**src/rtl/dl_pkg.sv**
```systemverilog
// Shared definitions for the delay-line command scheduler.
// Holds the host opcode map, sequencing constants, the scheduler state
// encoding and the period reload helper used by the auto-sample timer.
package dl_pkg;

   localparam int unsigned P_EDGE_WAIT    = 20;
   localparam int unsigned P_UNLOAD_BYTES = 7;
   localparam int unsigned P_TIMER_W      = 24;

   localparam int unsigned WAIT_W   = $clog2(P_EDGE_WAIT);
   localparam int unsigned UNLOAD_W = $clog2(P_UNLOAD_BYTES + 1);

   localparam logic [3:0] OP_LOAD    = 4'h0;
   localparam logic [3:0] OP_UNLOAD  = 4'h1;
   localparam logic [3:0] OP_CAPTURE = 4'h2;
   localparam logic [3:0] OP_EDGE    = 4'h3;
   localparam logic [3:0] OP_PERIOD  = 4'h4;
   localparam logic [3:0] OP_AUTO    = 4'h5;

   typedef enum logic [2:0] {
      IDLE   = 3'd0,
      HOST   = 3'd1,
      EDGE   = 3'd2,
      WAIT   = 3'd3,
      UNLOAD = 3'd4,
      DRAIN  = 3'd5
   } sched_state_t;

   // Auto-sample period reload value: (1 << (exponent + 8)) - 1.
   function automatic logic [P_TIMER_W-1:0] period_reload(input logic [3:0] exponent);
      logic [31:0] span;
      span = 32'(1) << (5'(exponent) + 5'd8);
      return P_TIMER_W'(span - 32'd1);
   endfunction

endpackage

```
**src/rtl/dl_sched_timer.sv**
```systemverilog
// Auto-sample period timer.
// Holds the period exponent and the auto enable, runs the period
// down-counter and raises the sticky pending flag when it expires.
//   clk, rst_n   : clock, async active-low reset
//   set_period   : load exponent from arg; counter reloads one cycle later
//   set_auto     : load auto enable from arg[0]; disabling clears pending
//   arg          : argument nibble of the host byte
//   clr_pending  : scheduler has issued the edge burst
//   pending      : an auto sequence is owed
module dl_sched_timer
   import dl_pkg::*;
(
   input  logic       clk,
   input  logic       rst_n,
   input  logic       set_period,
   input  logic       set_auto,
   input  logic [3:0] arg,
   input  logic       clr_pending,
   output logic       pending
);

   logic [3:0]           exponent;
   logic                 auto_en;
   logic                 reload_req;
   logic [P_TIMER_W-1:0] timer;
   logic                 fire_c;

   // A pending reload takes precedence over expiry of the old count.
   assign fire_c = auto_en && !reload_req && (timer == '0);

   always_ff @(posedge clk or negedge rst_n) begin
      if (!rst_n) begin
         exponent   <= 4'd0;
         auto_en    <= 1'b0;
         reload_req <= 1'b0;
         timer      <= '0;
         pending    <= 1'b0;
      end else begin
         reload_req <= set_period;
         if (set_period) exponent <= arg;
         if (set_auto)   auto_en  <= arg[0];

         if (reload_req || fire_c) timer <= period_reload(exponent);
         else if (auto_en)         timer <= timer - P_TIMER_W'(1);

         // Fires do not queue; a fresh fire wins over the edge-issue clear.
         if (set_auto && !arg[0]) pending <= 1'b0;
         else if (fire_c)         pending <= 1'b1;
         else if (clr_pending)    pending <= 1'b0;
      end
   end

endmodule

```
**src/rtl/dl_sched.sv**
```systemverilog
// Command scheduler/arbiter for the delay-line driver command port.
// Forwards host command bytes through a one-entry buffer and interleaves
// periodic auto-sample sequences (edge burst, wait, paced unloads).
//   i_clk, i_rst_n : clock, async active-low reset
//   i_rx_valid/data: host byte strobe and byte ([3:0] opcode, [7:4] arg)
//   o_cmd_valid/data: one-cycle command strobe and byte to the driver
//   i_tx_valid     : driver TX valid (not used for sequencing)
//   i_tx_accept    : UART TX accepted a driver byte
//   o_busy         : scheduler not idle or host byte waiting
//   o_overflow     : sticky, a host byte was dropped
module dl_sched
   import dl_pkg::*;
(
   input  logic       i_clk,
   input  logic       i_rst_n,
   input  logic       i_rx_valid,
   input  logic [7:0] i_rx_data,
   output logic       o_cmd_valid,
   output logic [7:0] o_cmd_data,
   input  logic       i_tx_valid,
   input  logic       i_tx_accept,
   output logic       o_busy,
   output logic       o_overflow
);

   sched_state_t        state, state_nxt;
   logic [WAIT_W-1:0]   wait_cnt, wait_nxt;
   logic [UNLOAD_W-1:0] unload_cnt, unload_nxt;
   logic                buf_full, buf_full_nxt;
   logic [7:0]          buf_data, buf_data_nxt;
   logic                overflow_nxt;
   logic                cmd_valid_nxt;
   logic [7:0]          cmd_data_nxt;
   logic                busy_nxt;
   logic                drain_buf_c;
   logic                clr_pending_c;
   logic                pending;
   logic                host_byte_c;
   logic                set_period_c;
   logic                set_auto_c;
   logic                unused_tx_valid;

   // Driver TX valid is only observed; sequencing relies on the accept.
   assign unused_tx_valid = i_tx_valid;

   // Host byte decode: 0x0-0x3 are driver commands, 0x4/0x5 configure locally.
   assign host_byte_c  = i_rx_valid && (i_rx_data[3:0] <= OP_EDGE);
   assign set_period_c = i_rx_valid && (i_rx_data[3:0] == OP_PERIOD);
   assign set_auto_c   = i_rx_valid && (i_rx_data[3:0] == OP_AUTO);

   dl_sched_timer u_timer (
      .clk         (i_clk),
      .rst_n       (i_rst_n),
      .set_period  (set_period_c),
      .set_auto    (set_auto_c),
      .arg         (i_rx_data[7:4]),
      .clr_pending (clr_pending_c),
      .pending     (pending)
   );

   // State and registered outputs.
   always_ff @(posedge i_clk or negedge i_rst_n) begin
      if (!i_rst_n) begin
         state       <= IDLE;
         wait_cnt    <= '0;
         unload_cnt  <= '0;
         buf_full    <= 1'b0;
         buf_data    <= 8'h00;
         o_overflow  <= 1'b0;
         o_cmd_valid <= 1'b0;
         o_cmd_data  <= 8'h00;
         o_busy      <= 1'b0;
      end else begin
         state       <= state_nxt;
         wait_cnt    <= wait_nxt;
         unload_cnt  <= unload_nxt;
         buf_full    <= buf_full_nxt;
         buf_data    <= buf_data_nxt;
         o_overflow  <= overflow_nxt;
         o_cmd_valid <= cmd_valid_nxt;
         o_cmd_data  <= cmd_data_nxt;
         o_busy      <= busy_nxt;
      end
   end

   // Next-state, sequencing counters, host buffer and command outputs.
   always_comb begin
      state_nxt     = state;
      wait_nxt      = wait_cnt;
      unload_nxt    = unload_cnt;
      buf_full_nxt  = buf_full;
      buf_data_nxt  = buf_data;
      overflow_nxt  = o_overflow;
      cmd_valid_nxt = 1'b0;
      cmd_data_nxt  = o_cmd_data;
      clr_pending_c = 1'b0;
      drain_buf_c   = 1'b0;

      case (state)
         IDLE: begin
            // Host buffer has strict priority over the auto sampler.
            if (buf_full)     state_nxt = HOST;
            else if (pending) state_nxt = EDGE;
         end
         HOST: begin
            cmd_valid_nxt = 1'b1;
            cmd_data_nxt  = buf_data;
            drain_buf_c   = 1'b1;
            if (buf_data[3:0] == OP_UNLOAD) begin
               state_nxt  = DRAIN;
               unload_nxt = '0;
            end else begin
               state_nxt  = IDLE;
            end
         end
         EDGE: begin
            cmd_valid_nxt = 1'b1;
            cmd_data_nxt  = {4'h0, OP_EDGE};
            clr_pending_c = 1'b1;
            wait_nxt      = WAIT_W'(P_EDGE_WAIT - 1);
            state_nxt     = WAIT;
         end
         WAIT: begin
            if (wait_cnt == '0) begin
               state_nxt  = UNLOAD;
               unload_nxt = UNLOAD_W'(P_UNLOAD_BYTES);
            end else begin
               wait_nxt   = wait_cnt - WAIT_W'(1);
            end
         end
         UNLOAD: begin
            cmd_valid_nxt = 1'b1;
            cmd_data_nxt  = {4'h0, OP_UNLOAD};
            unload_nxt    = unload_cnt - UNLOAD_W'(1);
            state_nxt     = DRAIN;
         end
         DRAIN: begin
            if (i_tx_accept) state_nxt = (unload_cnt != '0) ? UNLOAD : IDLE;
         end
         default: state_nxt = IDLE;
      endcase

      // A byte arriving while the buffer drains refills it in the same cycle.
      if (drain_buf_c) buf_full_nxt = 1'b0;
      if (host_byte_c) begin
         if (!buf_full || drain_buf_c) begin
            buf_full_nxt = 1'b1;
            buf_data_nxt = i_rx_data;
         end else begin
            overflow_nxt = 1'b1;
         end
      end

      busy_nxt = (state_nxt != IDLE) || buf_full_nxt;
   end

endmodule
```
**config.mk**
```make
export PLATFORM = ihp-sg13g2
export DESIGN_NAME = dl_sched
export DESIGN_NICKNAME = d
export VERILOG_FILES = /design/src/rtl/dl_pkg.sv /design/src/rtl/dl_sched_timer.sv /design/src/rtl/dl_sched.sv
export SDC_FILE = /design/constraint.sdc
export NUM_CORES = 1
export LEC_CHECK = 0
export ABC_AREA = 1
export CORE_AREA = 22 22 97 173
export CTS_CLUSTER_SIZE = 5
export DETAILED_ROUTE_END_ITERATION = 12
export DIE_AREA = 0 0 119 195
export DONT_BUFFER_PORTS = 1
export PLACE_DENSITY_LB_ADDON = 0.25
export SLEW_MARGIN = 20
export SYNTH_ARGS = -nofsm -noshare
export SYNTH_HDL_FRONTEND = slang
export SYNTH_SLANG_ARGS = --single-unit
```
**constraint.sdc**
```tcl
create_clock -name i_clk -period 1.6 [get_ports i_clk]
set_input_delay 0.24 -clock i_clk [delete_from_list [all_inputs] [get_ports i_clk]]
set_output_delay 0.24 -clock i_clk [all_outputs]
set_load 0.1 [all_outputs]
```
**Word level (Yosys, flattened, before mapping)**

Cells that the tools add are included.

- $add $sub $neg: 5
- $lt $le $gt $ge: 1
- Equality and inequality tests: 11
- Shifts and indexed selects: 1
- Multiplexer cells: 24
- Bitwise logic cells: 1
- Reductions and logical operators: 27

Operator list:

| cell | number |
|---|---|
| $mux W24 | 2 |
| $sub A24 B1 Y24 const B | 2 |
| $logic_not A24 Y1 | 1 |
| $mux W3 | 8 |
| $pmux W8 S3 | 1 |
| $shl A1 B5 Y24 const A | 1 |
| $pmux W3 S6 | 1 |
| $reduce_bool A3 Y1 | 5 |
| $pmux W5 S2 | 1 |
| $mux W1 | 9 |
| $pmux W3 S3 | 1 |
| $eq A4 B3 Y1 const B | 2 |
| $eq A3 B2 Y1 const B | 2 |
| $eq A3 B3 Y1 const B | 2 |
| $logic_and A1 B1 Y1 | 6 |
| $ne A2 B2 Y1 const B | 3 |
| $reduce_and A2 Y1 | 3 |
| $add A4 B4 Y5 const B | 1 |
| $logic_not A5 Y1 | 1 |
| $mux W5 | 1 |
| $sub A5 B1 Y5 const B | 1 |
| $eq A4 B1 Y1 const B | 1 |
| $le A4 B2 Y1 const B | 1 |
| $reduce_bool A2 Y1 | 2 |
| other kinds (8) | 12 |

- Register bits: 62
- Input bits: 13
- Output and inout bits: 11

**Logic depth before layout (Yosys ltp)**

Gate-level depths: netlist (run 1).

- Word-level depth: 6
- Depth in mapped cells: 18
- Gate-level depth less buffers: 17

**Modules after synthesis**

A second synthesis (run 1) with hierarchy kept.

- Cells, all modules: 439
- Area, all modules: 6139.8 um^2

Modules (own cells, without submodules):

| module | times used | cells an instance | area an instance (um^2) |
|---|---|---|---|
| dl_sched_timer | 1 | 279 | 3587.0 |
| dl_sched | 1 | 160 | 2552.9 |

**Least setup slack after synthesis (run 1)**

OpenSTA, ideal clock, no wires.

- Kind: register to register
- From: reg u_timer.auto_en
- To: reg u_timer.timer[20]
- Library setup time: 0.122 ns
- Arrival time: 1.379 ns
- Setup slack: 0.099 ns
- Stages on the path, launching flop included: 15
- Period minus slack after synthesis: 1.501 ns
- Path through: dfrbpq_1 inv_4 nor2_2 nand2_1 nor3_2 nand2_2 nand2_2 buf_8 o21ai_1 nor2_2 nand2_2 nor3_2 nand2_2 xnor2_1 a21oi_2

- Longest elaborated chain between the ends: 4
- Elaborated cells between the ends (all ways): 5

Ends and longest elaborated chain:

| what | line | RTL |
|---|---|---|
| start: declaration | dl_sched_timer.sv:23 | `logic auto_en;` |
| start signal: assignment | dl_sched_timer.sv:41 | `if (set_auto) auto_en <= arg[0];` |
| $logic_and A1 B1 Y1 (2 in series) | dl_sched_timer.sv:29 | `assign fire_c = auto_en && !reload_req && (timer == '0);` |
| $logic_or A1 B1 Y1 | dl_sched_timer.sv:43 | `if (reload_req \|\| fire_c) timer <= period_reload(exponent);` |
| $mux W24 or $reduce_bool A2 Y1 (tied branches) | -- |  |
| end signal: assignment | dl_sched_timer.sv:43 |  |
| end signal: assignment | dl_sched_timer.sv:44 | `else if (auto_en) timer <= timer - P_TIMER_W'(1);` |
| end: declaration | dl_sched_timer.sv:25 | `logic [P_TIMER_W-1:0] timer;` |

Parallel ways exist; a longest one is shown, timed or not.
A chain may end at the register's enable or synchronous reset.

**Worst setup path after layout (run 1)**

- From: reg u_timer.timer[18]
- To: reg u_timer.timer[21]

- Longest elaborated chain between the ends: 4
- Elaborated cells between the ends (all ways): 7

Ends and longest elaborated chain:

| what |
|---|
| parallel branches: the longest is 4 deep, another holds $sub A24 B1 Y24 |

Parallel ways; which one is timed is not known. The select of a mux whose other input is x is not followed.

==> flow_summary.yaml, run 1 <==
status:
  status: "finished with violations"
  violations: "max-fanout violations, negative setup slack"
floorplanning:
  fp.dieW_um: 119
  die_h_um: 195
  num_rows: 39
  num_io_pins: 24
  design.die.area_sq_um: 23210
  nWellTaps: 0
  initial_core_util_pct: 54.60
  core-area_sq_um: 11040
pwr:
  power_density_nw_per_um2: 946.5
  ir_drop_mv: 3.763
  p_leak_nw: 269.2
  p_total_mw: 7.230
timing:
  clock_skew_ns: 0.007999
  setup_viol: 10
  drv_slew: 0
  holdWs_ns: 0.05243
  fin_ws_ns: -0.06991
  hold_viol_final: 0
  min_period_over_period_pct: 104.4
  tightest_slew_ns: 0.4960
  fanout_violations: 1
  finalSetupTns_ns: -0.3818
  grt_setup_unrepaired: "yes"
  maxSlewHeadroom_pct: 80.22
  max_freq_mhz: 598.8
  fin_crit_ns: 1.670
cells_and_area:
  area_delta_synth_final_pct: 26.73
  post_route_cells_drive_above_1_share_pct: 17.65
  final_common_cell: "buf_1"
  postLayoutCoreUtil_pct: 69.20
  n_antenna_cell: 0
  nets: 540
  layout_common_cells: "buf_1, inv_1, dfrbpq_1, nand2_1, nor2_1"
  final_area_sq_um: 7639
  nFillCells: 517
  fin_cells: 527
synth:
  yosysWarnings: 1
  synthCells: 413
  synth-main-ff-cell: "dfrbpq_1"
  seq_area_frac_synth_pct: 50.39
  ys_seq_elements: 62
  syn_area_sq_um: 6027
  syn_area_per_cell_sq_um: 14.59
  syn_nets: 426
  synthDistinctLibCells: 30
placement:
  pre_cts_ws_ns: -0.07304
  dp_hpwl_um: 8060
  place_congestion: 0.4873
  postPlaceCellArea_sq_um: 6525
  port_buffers: 0
  placed_cells: 482
route:
  drt_iter0_markers: 253
  ant_nets: 0
  viasPerCell: 5.816
  wirelength_um: 11290
  avgRoutedWirePerCell_um: 21.41
  drt-pass1-iter-count: 4
  drc: 0
  dr_total_vias: 3065
global_route:
  gr-usage-all-layers_pct: 6.839
  grt_pass1_wl_um: 17440
  antenna_found_initial: 0
  grt_pass1_vias: 2771
  grt_max_degree: 63
  overflow: 0
setup_path:
  critPathKind: "flop to flop"
  startpoint_type: "flop"
  crit_path_end_kind: "flop"
  critPathArrivalTime_ns: 1.84
  worstPathRequired_ns: 1.77
  crit_fanout: 4
clocking:
  clockRootBuffer: "buf_8"
  cts_tree: "built"
  htreeDepth: 4
  path_clk_slew_ns: 0.03
  cts_sinks: 62
  cts_buffers: 17
  hold_buffers: 0
  ctsLongestPathBuffers: 2
  clkLatencyLatePin_ns: 0.29
flow_run:
  drv_cap: 0
hold_path:
  hold_class: "input pin to async pin"
==> flip-flops by register name, indices dropped and copies added (netlist names) <==
name and flops:
u_timer.timer 24, buf_data 8, o_cmd_data 8, wait_cnt 5, u_timer.exponent 4, state 3
unload_cnt 3, buf_full 1, o_busy 1, o_cmd_valid 1, o_overflow 1, u_timer.auto_en 1
u_timer.pending 1, u_timer.reload_req 1
==> power by group <==
| group | total (mW) | switching [mW] | internal (mW) |
|---|---|---|---|
| Sequential | 3.55 | 0.612 | 2.93 |
| Clock | 2.05 | 0.557 | 1.50 |
| Combinational | 1.63 | 0.928 | 0.703 |
| Total | 7.23 | 2.10 | 5.13 |
==> timing repair <==
item / 4_1_cts / 5_1_grt
pin swaps: 4 / 12
endpoints found under the setup margin: 10 / 13
resized for setup: 11 / 30
setup buffers: 6 / 21
==> critical path: stages, from the launching register on <==
cell      delay (ns)
dfrbpq_1        0.19
buf_1           0.07
buf_1           0.06
buf_1           0.06
buf_1           0.06
buf_1           0.07
buf_1           0.07
buf_1           0.07
buf_1           0.07
buf_1           0.06
buf_1           0.07
buf_1           0.08
a21oi_1         0.09
inv_1           0.07
nor2_2          0.10
nor2b_2         0.19
nand2_2         0.06
nand2b_1        0.05
a21oi_1         0.06
==> path summary, 6_finish.rpt <==
path	slack (ns)	start	depth (start not counted)	endpoint
min in group i_clk	0.06	i_rx_data[7]	2	u_timer.exponent[3]
max in group asynchronous	1.49	i_rst_n	0	buf_data[0]
worst min register to register	0.29	wait_cnt[4]	2	wait_cnt[4]
worst max register to register	-0.07	u_timer.timer[18]	18	u_timer.timer[21]
worst max-delay path	-0.07	u_timer.timer[18]	18	u_timer.timer[21]
worst min-delay path	0.05	i_rst_n	0	wait_cnt[1]
==> cell usage after synthesis (5+ instances only) <==
cell type	number	area, sq um
a21o_1	6	76.20
nor2_2	8	87.09
nor4_1	6	65.32
nand3b_1	5	63.50
nand3_1	17	154.2
nand2_1	63	457.2
nor3_1	13	117.9
nand2_2	8	87.09
a22oi_1	7	75.94
inv_1	56	304.8
inv_4	5	54.43
buf_1	5	36.29
o21ai_1	36	326.6
xnor2_1	8	116.1
dfrbpq_1	62	3037
a21oi_1	30	272.2
nor2_1	52	377.4
==> cell families (layout without fill, tap and decap cells) <==
| family | count (synthesis) | after routing | synth area share, % |
|---|---|---|---|
| AND/OR/NAND/NOR | 187 | 187 | 26.16 |
| AO/OA/AOI/OAI | 83 | 83 | 13.42 |
| buffers and inverters | 71 | 185 | 7.496 |
| flip-flops | 62 | 62 | 50.39 |
| XOR/XNOR | 8 | 8 | 1.927 |
| multiplexers | 2 | 2 | 0.6021 |
==> metal layers <==
layer	vias up	track usage, %	wire, um
Metal5	-	0	0
Metal4	0	0.1004	426
Metal3	78	7.657	3592
Metal2	1363	21.24	7266
Metal1	1624	-	-
==> cell type report <==
type	instances	area (sq um)	area share, %
multi-input cells	280	2631	34.44
flip-flops and latches	62	3052	39.95
clock buffers	17	749.3	9.810
inverters	63	375.6	4.917
clock inverters	2	10.89	0.1425
repair buffers	103	820.1	10.74
Note: power is estimated with default switching activity, not from simulation.
==> run 2, diff against run 1 <==
--- a/config.mk
+++ b/config.mk
@@ -6,11 +6,11 @@
 export NUM_CORES = 1
 export LEC_CHECK = 0
 export ABC_AREA = 1
-export CORE_AREA = 22 22 97 173
+export BUFFER_PORTS_ARGS = -buffer_cell sg13g2_buf_1
+export CORE_AREA = 22 22 98 176
 export CTS_CLUSTER_SIZE = 5
 export DETAILED_ROUTE_END_ITERATION = 12
-export DIE_AREA = 0 0 119 195
-export DONT_BUFFER_PORTS = 1
+export DIE_AREA = 0 0 120 198
 export PLACE_DENSITY_LB_ADDON = 0.25
 export SLEW_MARGIN = 20
 export SYNTH_ARGS = -nofsm -noshare
==> flow_summary.yaml, run 2 (same netlist as run 1, synthesis figures left out) <==
cells_and_area:
  nets: 560
  register_area_sq_um: 3050
  fin_cells: 547
  largest_register: "u_timer.timer"
  final_common_cell: "buf_1"
  nFillCells: 552
  layout_common_cells: "buf_1, inv_1, dfrbpq_1, nand2_1, nor2_1"
  multiInputGateArea_sq_um: 2618
  reg_top3: "u_timer.timer: 24 flops, buf_data: 8 flops, o_cmd_data: 8 flops"
  post_route_cells_drive_above_1_share_pct: 16.64
  n_antenna_cell: 0
  area_delta_synth_final_pct: 28.66
  largest_reg_flops: 24
clocking:
  cts_sinks: 62
  cts_buffers: 17
  cts_tree: "built"
  ctsLongestPathBuffers: 2
  path_clk_slew_ns: 0.03
  clkLatencyLatePin_ns: 0.29
  clockRootBuffer: "buf_8"
  htreeDepth: 4
timing:
  grt_setup_unrepaired: "yes"
  fin_crit_ns: 1.646
  drv_slew: 0
  tightest_slew_ns: 0.4272
  clock_skew_ns: 0.004754
  holdWs_ns: 0.1351
  min_period_over_period_pct: 102.9
  fin_ws_ns: -0.04570
  fanout_violations: 1
  hold_viol_final: 0
  maxSlewHeadroom_pct: 82.96
  max_freq_mhz: 607.6
  setup_viol: 7
route:
  dr_total_vias: 3190
  ant_nets: 0
  drt_iter0_markers: 221
  drt-pass1-iter-count: 4
  viasPerCell: 5.832
  drc: 0
  wirelength_um: 11840
  avgRoutedWirePerCell_um: 21.64
placement:
  place_congestion: 0.4849
  placed_cells: 513
  dp_hpwl_um: 9075
  port_buffers: 22
setup_path:
  crit_fanout: 5
  startpoint_type: "flop"
  r2r_slack_ns: -0.05
  critPathArrivalTime_ns: 1.81
  crit_path_end_kind: "flop"
  critPathKind: "flop to flop"
  worstPathRequired_ns: 1.77
floorplanning:
  die_h_um: 198
  core-area_sq_um: 11470
  num_io_pins: 24
  nWellTaps: 0
  num_rows: 40
  fp.dieW_um: 120
  initial_core_util_pct: 52.56
  design.die.area_sq_um: 23760
hold_path:
  hold_class: "input pin to flop"
global_route:
  busiest_layer: "Metal2"
  grt_max_degree: 17
  grt_pass1_vias: 3071
  overflow: 0
  use_metal4_pct: 0.1998
  grt_pass1_wl_um: 19460
  use_metal3_pct: 8.273
  metal2_usage_pct: 23.77
  gr-usage-all-layers_pct: 7.574
  antenna_found_initial: 0
status:
  status: "finished with violations"
  violations: "max-fanout violations, negative setup slack"
flow_run:
  drv_cap: 0
pwr:
  p_leak_nw: 288.2
  power_density_nw_per_um2: 939.8
  ir_drop_mv: 12.09
-- run 2: stage by stage --
stage               util [%]  power, mW  area [sq um]  TNS [ns]  setup slack (ns)
floorplan                  -      4.498          6027         0           0.09912
global placement       59.11      5.060          6779   -0.3910          -0.08021
detailed placement     59.11      5.128          6779   -0.7320           -0.1112
CTS                    67.36      7.299          7724  -0.03256          -0.01705
global route           67.63      7.661          7755    -1.793           -0.1813
finish                 67.63      7.288          7755   -0.1859          -0.04570
-- run 2: metal layers --
layer	part of all wire (%)	routed length, um
Metal5	0	0
Metal4	9.4	1112
Metal3	31	3626
Metal2	60	7098
-- run 2: where the power goes --
| part | internal (mW) | switching (mW) | total, mW |
|---|---|---|---|
| combinational | 0.731 | 1.37 | 2.10 |
| clock | 1.50 | 0.546 | 2.04 |
| sequential | 2.93 | 0.219 | 3.15 |
| total | 5.16 | 2.13 | 7.29 |
-- run 2: final timing paths --
| path | from | endpoint | depth (start not counted) |
|---|---|---|---|
| worst min-delay path | i_rx_data[5] | u_timer.exponent[1] | 3 |
| worst max-delay path | u_timer.timer[18] | u_timer.timer[21] | 14 |
| worst max register to register | u_timer.timer[18] | u_timer.timer[21] | 14 |
| min in group asynchronous | i_rst_n | u_timer.timer[12] | 1 |
| max in group asynchronous | i_rst_n | unload_cnt[2] | 3 |
| worst min register to register | o_overflow | o_overflow | 1 |
-- run 2: what timing repair did --
item | CTS | global route
setup buffers | 17 | 3
pin swaps | 12 | 10
setup endpoints to repair | 11 | 15
cloned | 0 | 0
hold buffers | 0 | 0
gates resized for setup | 19 | 16
-- run 2: area by class of cell --
cell class	instances	area share, %
clock buffers	17	9.663
multi-input cells	280	33.76
inverters	63	4.890
clock inverters	2	0.1404
flip-flops and latches	62	39.33
repair buffers	123	12.21
-- run 2: worst max-delay path, stage by stage, from the launching register on --
cell      delay [ns]
dfrbpq_2        0.18
nor2_2          0.06
nand3_1         0.18
nor2_2          0.11
nand2_2         0.11
nand2_2         0.09
nor2_2          0.05
a21oi_2         0.08
nand3_1         0.12
buf_2           0.12
nor2_2          0.07
nand2b_2        0.07
nor2b_2         0.11
a21oi_1         0.09
a21oi_1         0.08
==> run 3, diff against run 2 <==
==> constraint.sdc (replaced) <==
create_clock -name i_clk -period 1.6 [get_ports i_clk]
set_input_delay 0.16 -clock i_clk [delete_from_list [all_inputs] [get_ports i_clk]]
set_output_delay 0.16 -clock i_clk [all_outputs]
set_load 0.1 [all_outputs]
==> flow_summary.yaml, run 3 (same netlist as run 1, synthesis figures left out) <==
status:
  status: "finished with violations"
  violations: "max-fanout violations, negative setup slack"
timing:
  drv_slew: 0
  tightest_slew_ns: 0.4355
  maxSlewHeadroom_pct: 82.63
  fin_crit_ns: 1.712
  grt_setup_unrepaired: "yes"
  fanout_violations: 1
  max_freq_mhz: 584.1
  clock_skew_ns: 0.007378
  hold_viol_final: 0
  setup_viol: 8
  finalSetupTns_ns: -0.4191
  fin_ws_ns: -0.1121
  min_period_over_period_pct: 107.0
placement:
  port_buffers: 22
  dp_hpwl_um: 9038
  place_congestion: 0.4864
  postPlaceCellArea_sq_um: 6757
setup_path:
  critPathArrivalTime_ns: 1.88
  crit_fanout: 5
  rr_endpoint: "u_timer.timer[21]"
  worstSetupEndpoint: "u_timer.timer[21]"
  crit_path_end_kind: "flop"
  rr_startpoint: "u_timer.timer[14]"
  worst-r2r-cell-count: 16
  r2r_slack_ns: -0.11
  critPathKind: "flop to flop"
  startpoint_type: "flop"
  crit_start: "u_timer.timer[14]"
  worstPathRequired_ns: 1.77
cells_and_area:
  largest_reg_flops: 24
  reg_top3: "u_timer.timer: 24 flops, buf_data: 8 flops, o_cmd_data: 8 flops"
  area_delta_synth_final_pct: 27.75
  postLayoutCoreUtil_pct: 67.15
  n_antenna_cell: 0
  multiInputGateArea_sq_um: 2631
  final_common_cell: "buf_1"
  register_area_sq_um: 3045
  final_area_sq_um: 7700
  post_route_cells_drive_above_1_share_pct: 16.14
  largest_register: "u_timer.timer"
  nFillCells: 578
  layout_common_cells: "buf_1, dfrbpq_1, inv_1, nand2_1, nor2_1"
  nets: 552
route:
  ant_nets: 0
  viasPerCell: 5.757
  drt-pass1-iter-count: 4
  dr_total_vias: 3103
  avgRoutedWirePerCell_um: 21.46
  drc: 0
  drt_iter0_markers: 243
  wirelength_um: 11570
clocking:
  clockRootBuffer: "buf_8"
  ctsLongestPathBuffers: 2
  cts_buffers: 17
  path_clk_slew_ns: 0.03
  clkLatencyLatePin_ns: 0.29
  htreeDepth: 4
  cts_sinks: 62
  cts_tree: "built"
  hold_buffers: 0
floorplanning:
  initial_core_util_pct: 52.56
  die_h_um: 198
  num_io_pins: 24
  design.die.area_sq_um: 23760
  core-area_sq_um: 11470
  fp.dieW_um: 120
  nWellTaps: 0
  num_rows: 40
global_route:
  gr-usage-all-layers_pct: 7.121
  overflow: 0
  grt_pass1_wl_um: 18420
  grt_pass1_vias: 2993
  antenna_found_initial: 0
  grt_max_degree: 17
hold_path:
  hold_class: "input pin to flop"
pwr:
  power_density_nw_per_um2: 938.9
  p_leak_nw: 286.9
  ir_drop_mv: 5.898
  p_total_mw: 7.230
flow_run:
  drv_cap: 0
-- run 3: cell type report --
| class | instances | share of cell area [%] |
|---|---|---|
| clock inverter | 2 | 0.1414 |
| clock buffer | 17 | 9.731 |
| inverter | 63 | 4.877 |
| multi-input combinational | 280 | 34.17 |
| sequential | 62 | 39.54 |
| timing repair buffer | 115 | 11.55 |
-- run 3: stage by stage --
step	cells	setup slack (ns)	hold WS, ns
6_report	539	-0.1121	0.05195
5_1_grt	539	-0.2563	0.03055
4_1_cts	537	-0.03529	0.03073
3_5_place_dp	510	-0.1357	0.2792
3_3_place_gp	510	-0.08145	0.2780
2_1_floorplan	413	0.09912	0.2570
-- run 3: how the worst min path moves through the flow --
stage	from	endpoint	slack [ns]	cells past startpoint
global placement	o_cmd_data[3]	o_cmd_data[3]	0.28	2
finish	i_rx_data[7]	u_timer.exponent[3]	0.05	3
detailed placement	o_cmd_data[3]	o_cmd_data[3]	0.28	2
CTS	i_rx_data[5]	u_timer.exponent[1]	0.03	3
global route	i_rx_data[5]	u_timer.exponent[1]	0.03	3
floorplan	i_rst_n	buf_data[0]	0.26	0
-- run 3: worst max-delay path, cell delays in order (launching register included) --
cell      delay, ns
dfrbpq_1       0.17
nor2_1         0.10
nand2_1        0.10
nor3_2         0.13
nand2_2        0.12
nand2_2        0.10
nor2_2         0.06
a21oi_2        0.07
nand3_1        0.11
buf_2          0.10
buf_2          0.08
nor2_2         0.08
nand2b_2       0.07
nor2b_2        0.12
nand2_2        0.07
nand2b_1       0.05
a21oi_1        0.06
-- run 3: timing repair --
action | 4_1_cts | 5_1_grt
setup buffers | 9 | 3
cloned | 0 | 0
gates resized for setup | 15 | 18
pin swaps | 11 | 7
setup endpoints to repair | 11 | 13
-- run 3: report_power, final --
group | total, mW | switching, mW | internal (mW)
Clock | 2.04 | 0.547 | 1.50
Combinational | 2.03 | 1.33 | 0.702
Sequential | 3.16 | 0.234 | 2.92
-- run 3: metal layers --
| metal | vias to the layer above | GRT usage [%] | wire [um] | part of all wire (%) |
|---|---|---|---|---|
| Metal1 | 1649 | - | - | - |
| Metal2 | 1347 | 22.19 | 7037 | 61 |
| Metal3 | 107 | 7.753 | 3617 | 31 |
| Metal4 | 0 | 0.3795 | 914 | 7.9 |
| Metal5 | - | 0 | 0 | 0 |
